File: config.mk
export PLATFORM = ihp-sg13g2
export DESIGN_NAME = param_calculator
export DESIGN_NICKNAME = d
export VERILOG_FILES = /design/src/rtl/param_calculator.sv
export SDC_FILE = /design/constraint.sdc
export NUM_CORES = 1
export LEC_CHECK = 0
export ABC_AREA = 1
export BUFFER_PORTS_ARGS = -buffer_cell sg13g2_buf_2
export CORE_ASPECT_RATIO = 0.75
export CORE_MARGIN = 20
export CORE_UTILIZATION = 35
export DETAILED_ROUTE_END_ITERATION = 12
export PLACE_DENSITY = 0.55
export SLEW_MARGIN = 20
export SYNTH_ARGS = -nofsm -noshare
export SYNTH_HDL_FRONTEND = slang
export SYNTH_SLANG_ARGS = --single-unit
File: constraint.sdc
create_clock -name clk -period 1.5 [get_ports clk]
set_input_delay 0.15 -clock clk [delete_from_list [all_inputs] [get_ports clk]]
set_output_delay 0.15 -clock clk [all_outputs]
set_load 0.1 [all_outputs]
File: src/rtl/param_calculator.sv
// Parameterised accumulator-style calculator driven by a single step strobe.
// Operands are captured on rising edges of instrucao, a one-cycle EXEC state
// computes the result, and DONE either starts a fresh A/B pair or chains the
// previous result as the next A operand.
module param_calculator #(
    parameter int unsigned W     = 4,
    parameter int unsigned CNT_W = 8
) (
    input  logic             clk,
    input  logic             rst,
    input  logic [W-1:0]     dados,
    input  logic             instrucao,
    input  logic [2:0]       op,
    input  logic             chain,
    output logic [W-1:0]     reg_a,
    output logic [W-1:0]     reg_b,
    output logic [W:0]       result,
    output logic             flag_zero,
    output logic             flag_neg,
    output logic             flag_ovf,
    output logic             fim,
    output logic [1:0]       state,
    output logic [CNT_W-1:0] op_count
);

    localparam logic [1:0] StIdle  = 2'd0;
    localparam logic [1:0] StWaitB = 2'd1;
    localparam logic [1:0] StExec  = 2'd2;
    localparam logic [1:0] StDone  = 2'd3;

    logic [1:0]       state_q, state_d;
    logic [W-1:0]     reg_a_q, reg_a_d;
    logic [W-1:0]     reg_b_q, reg_b_d;
    logic [W:0]       result_q, result_d;
    logic             zero_q, zero_d;
    logic             neg_q, neg_d;
    logic             ovf_q, ovf_d;
    logic [2:0]       op_q, op_d;
    logic             chain_q, chain_d;
    logic [CNT_W-1:0] cnt_q, cnt_d;
    logic             instr_q;
    logic             step;

    logic [W:0]       opa, opb;
    logic [W+1:0]     sum_w;
    logic [W:0]       alu_res;
    logic             alu_ovf, alu_neg;

    // Rising edge of the strobe; instr_q resets high so a held level is not a step.
    assign step = instrucao & ~instr_q;

    // Combinational ALU on the registered operands and latched opcode.
    always_comb begin
        opa     = chain_q ? result_q : {1'b0, reg_a_q};
        opb     = {1'b0, reg_b_q};
        sum_w   = {1'b0, opa} + {1'b0, opb};
        alu_res = '0;
        alu_ovf = 1'b0;
        alu_neg = 1'b0;
        case (op_q)
            3'd0: begin
                alu_res = sum_w[W:0];
                alu_ovf = sum_w[W+1];
            end
            3'd1: begin
                alu_res = opa - opb;
                alu_neg = (opa < opb);
            end
            3'd2: alu_res = opa & opb;
            3'd3: alu_res = opa | opb;
            3'd4: alu_res = opa ^ opb;
            3'd5: begin
                alu_res = {opa[W-1:0], 1'b0};
                alu_ovf = opa[W];
            end
            3'd6: alu_res = {1'b0, opa[W:1]};
            default: alu_res = opb;
        endcase
    end

    // Next-state logic for the FSM and all datapath registers.
    always_comb begin
        state_d  = state_q;
        reg_a_d  = reg_a_q;
        reg_b_d  = reg_b_q;
        result_d = result_q;
        zero_d   = zero_q;
        neg_d    = neg_q;
        ovf_d    = ovf_q;
        op_d     = op_q;
        chain_d  = chain_q;
        cnt_d    = cnt_q;
        case (state_q)
            StIdle: begin
                if (step) begin
                    reg_a_d = dados;
                    chain_d = 1'b0;
                    state_d = StWaitB;
                end
            end
            StWaitB: begin
                if (step) begin
                    reg_b_d = dados;
                    op_d    = op;
                    state_d = StExec;
                end
            end
            StExec: begin
                result_d = alu_res;
                zero_d   = (alu_res == '0);
                neg_d    = alu_neg;
                ovf_d    = alu_ovf;
                if (cnt_q != '1) begin
                    cnt_d = cnt_q + {{(CNT_W-1){1'b0}}, 1'b1};
                end
                state_d = StDone;
            end
            default: begin
                if (step) begin
                    if (chain) begin
                        reg_b_d = dados;
                        op_d    = op;
                        chain_d = 1'b1;
                        state_d = StExec;
                    end else begin
                        reg_a_d = dados;
                        chain_d = 1'b0;
                        state_d = StWaitB;
                    end
                end
            end
        endcase
    end

    // State registers with asynchronous active-high reset.
    always_ff @(posedge clk or posedge rst) begin
        if (rst) begin
            state_q  <= StIdle;
            reg_a_q  <= '0;
            reg_b_q  <= '0;
            result_q <= '0;
            zero_q   <= 1'b0;
            neg_q    <= 1'b0;
            ovf_q    <= 1'b0;
            op_q     <= '0;
            chain_q  <= 1'b0;
            cnt_q    <= '0;
            instr_q  <= 1'b1;
        end else begin
            state_q  <= state_d;
            reg_a_q  <= reg_a_d;
            reg_b_q  <= reg_b_d;
            result_q <= result_d;
            zero_q   <= zero_d;
            neg_q    <= neg_d;
            ovf_q    <= ovf_d;
            op_q     <= op_d;
            chain_q  <= chain_d;
            cnt_q    <= cnt_d;
            instr_q  <= instrucao;
        end
    end

    assign reg_a     = reg_a_q;
    assign reg_b     = reg_b_q;
    assign result    = result_q;
    assign flag_zero = zero_q;
    assign flag_neg  = neg_q;
    assign flag_ovf  = ovf_q;
    assign state     = state_q;
    assign fim       = (state_q == StDone);
    assign op_count  = cnt_q;

endmodule

==> summary by stage <==
Min path
The type of the most critical hold path is in -> reg.

Cells and area
Summing all multi-input logic gate instances after layout gives 0.001624 mm^2. The layout overhead on the synthesized area is 18.08%. In the final layout, the share of cells above drive strength 1 is 0.2393. The layout has 590 filler cells. The net total in the final layout is 312. The sequential cells in the finished layout cover a total of 0.001524 mm^2. The number of antenna cells inserted is 0. At the end of the flow the core is filled with cells to 0.4412.

Timing
The worst pin sits at a relative slew slack of 0.8750. The transition time at the pin with the least slew margin is 0.3135 ns. The smallest setup slack after layout is 0.1798 ns.

Static timing analysis puts the maximum clock frequency at 0.7575 GHz. The worst clock skew on the final layout is 0.005152 ns. The final-report setup violation count is 0. Setup total negative slack on the finished layout was measured at 0 ns.

After layout, the minimum clock period comes to 1.320 ns. The number of hold violations in the final report was 0. The count of final max-slew check failures was 0. The number of max-fanout violations in the final report is 0. The part of the cycle the worst path needs is 0.8801.

Setup repair after global routing left no endpoint under its margin.

Synth
The mapped netlist covers 0.003331 mm^2. The synthesized area per cell is 13.82 um^2. For this run, the register share of the synthesized area comes to 0.4559. The number of nets handed over by synthesis was 252. After synthesis, the netlist uses 27 different library cells. The Yosys warning count is 1.

The post-synthesis cell count is 241. Synthesis inferred 31 register bits.

Drt
For this block, the initial DRC count from the detailed router was 45. The routed wire length is 6806 um. The wire length the detailed router placed on Metal2 is 3126 um.

Summed over all nets, wire length on Metal4 after detailed routing comes to 80 um. The routed layout has 1,672 vias. The first TritonRoute pass finished after 4 iterations. After detailed routing, the average wire length per cell comes to 22.31 um. The number of nets with antenna violations after detailed routing is 0. Using the TritonRoute via totals, the vias-per-cell ratio works out to 5.482. For this run, design rule violations remaining after detail routing come to 0. The Metal3 routed wirelength is 3599 um.

Global route
The initial antenna violation count is 0. The number of global-route vias before repair is 1,740. The global-route wire length before repair is 10,820 um.

After global routing the overflow that remains totals 0. The overall fraction of global-route tracks in use is 0.05186. The maximum number of pins on one net before global-route repair is 9.

Placement
At the placement stage, the worst setup path has a slack of 0.07394 ns. The total of buffers placed on input and output ports is 37. The final RePlAce weighted congestion is 0.4952. Detailed placement ended at an HPWL of 5596 um.

CTS
Clock-pin slew was measured on the worst setup and hold paths at 0.04 ns. The tree is rooted in a buf_4. The insertion delay to the later sink of the worst-skew pair is 0.23 ns. The H-tree generated during clock tree synthesis spans 3 levels. The count of clock tree sinks is 31. The post-cts hold buffer count is 0. The CTS tree is done. Counting along the longest clock path gives a buffer depth of 2. Clock tree synthesis inserted a total of 9 buffers.

Worst setup path
STA puts the critical path data required time at 1.61 ns. The signal on the critical path passes through inv_1 > nand3_1 > a21oi_1 > nand2_1 > nand3_1 > nand2_1 > nand2_1 > nor2_1 > nor2_2 > nand2_1 > nand2_2 > nand2_2. The type of the worst setup path is reg -> reg. The number of buffers and inverters on the critical path is 1. STA puts the critical path data arrival time at 1.43 ns. The kind of start point of the critical path is a flip-flop. Of all nets on the critical path, the largest fanout is 4. The kind of end point of the critical path is a flip-flop. For this design, the slowest cell found on the critical path is dfrbpq_1. The gate family responsible for the most delay along the worst path is simple AND/OR/NAND/NOR gates.

In this design, the critical path's most frequently occurring cell is nand2_1. The largest single stage delay on the critical path is 0.21 ns.

Power
In this run the static leakage power is 0.3224 uW. The power density over cell area is 1222 mW/mm^2. The maximum resistive drop on vdd is 19.51 mV.

Run status
The flow ran to the end, and the final reports show no timing, DRC or antenna violations.

Die
The number of top-level design ports is 38. The overall die area is 0.01900 mm^2. The cell row count is 21. The die boundary width is 152.7 um. The starting density of the core is 0.3736. The region available for standard cell placement spans 0.008916 mm^2. The floorplan step set the die height to 124.5 um.

The flow inserted 0 tap cells.

Job
The tool flagged a number of max-cap violations equal to 0.
[cell usage after synthesis]
master	count	area, um^2
a21o_1	3	38.10
a21oi_1	11	99.79
a221oi_1	1	14.52
a22oi_1	2	21.70
and2_1	1	9.072
and3_1	1	12.70
buf_1	1	7.258
buf_2	1	9.072
dfrbpq_1	31	1519
inv_1	29	157.9
inv_2	2	14.52
mux2_1	4	72.58
nand2_1	49	355.6
nand2_2	15	163.3
nand2b_1	1	9.072
nand3_1	13	117.9
nand3b_1	1	12.70
nand4_1	1	10.89
nor2_1	22	159.7
nor2_2	3	32.66
nor2b_1	7	63.50
nor2b_2	1	12.70
nor3_1	12	108.9
nor3_2	1	16.33
o21ai_1	21	190.5
xnor2_1	4	58.06
xor2_1	3	43.55
[layer usage]
| metal | share of wire | track usage | vias up |
|---|---|---|---|
| Metal5 | 0 | 0 | - |
| Metal4 | 0.012 | 0 | 0 |
| Metal3 | 0.53 | 0.09720 | 12 |
| Metal2 | 0.46 | 0.1115 | 734 |
| Metal1 | - | - | 926 |
[power by group]
part / switching (uW) / internal, uW
clock: 209 / 258
sequential: 212 / 1570
combinational: 1870 / 683
[worst paths after layout]
kind / slack, ns / startpoint / end / depth (start not counted)
min in group asynchronous: 0.26 / rst / result[0] / 2
worst min register to register: 0.29 / op_count[4] / op_count[4] / 1
worst max-delay path: 0.18 / reg_b[1] / result[4] / 12
worst max register to register: 0.18 / reg_b[1] / result[4] / 12
worst min-delay path: 0.04 / instrucao / instr_q / 2
max in group asynchronous: 0.95 / rst / op_q[1] / 3
[timing repair]
item	CTS	global route
setup endpoints to repair	0	2
setup buffers	0	2
gates resized for setup	0	1
[worst reg2reg max path, delay by kind of cell, from the launching register on]
kind | cells | stage delay (ns)
AND/OR/NAND/NOR | 10 | 0.73
flip-flops | 1 | 0.21
buffers and inverters | 1 | 0.09
AO/OA/AOI/OAI | 1 | 0.18
[cell usage in the layout (no fill, tap or decap), types with 2 or more instances in the layout]
cell type	n
nor2_1	22
nand3_1	13
dfrbpq_1	28
buf_4	9
nor3_1	12
buf_1	17
o21ai_1	21
a21o_1	3
dfrbpq_2	3
xor2_1	3
nor2b_1	7
buf_2	39
nand2_1	49
nor2_2	3
a21oi_1	11
a22oi_1	2
inv_1	30
inv_2	2
xnor2_1	4
nand2_2	15
mux2_1	4
[area by class of cell]
cell class | instances | area share
clock buffer | 14 | 0.04244
clock inverter | 1 | 0.001384
inverter | 31 | 0.04382
multi-input combinational | 177 | 0.4128
sequential | 31 | 0.3875
timing repair buffer | 51 | 0.1121
[metrics by stage]
stage	cell area [um^2]	cells	hold WS (ns)	power (uW)
after global routing	3934	305	0.008474	5113
after floorplan	3335	241	0.2008	3794
after global placement	3743	288	0.2659	4359
after detailed placement	3743	288	0.2733	4353
final	3934	305	0.03611	4806
after CTS	3915	303	0.02521	4830
[sequential cells by signal (all words and copies together), names as in the netlist, 2 cells and up]
| register | count |
|---|---|
| reg_a | 4 |
| reg_b | 4 |
| op_count | 8 |
| result | 5 |
| op_q | 3 |
| state | 2 |
[kinds of logic after synthesis]
logic type             count (synthesis)  synth area share
AO/OA/AOI/OAI                         38            0.1095
XOR/XNOR                               7           0.03050
buffers and inverters                 33           0.05665
flip-flops                            31            0.4559
multiplexers                           4           0.02179
AND/OR/NAND/NOR                      128            0.3257
Power figures use the tool's default switching activity.
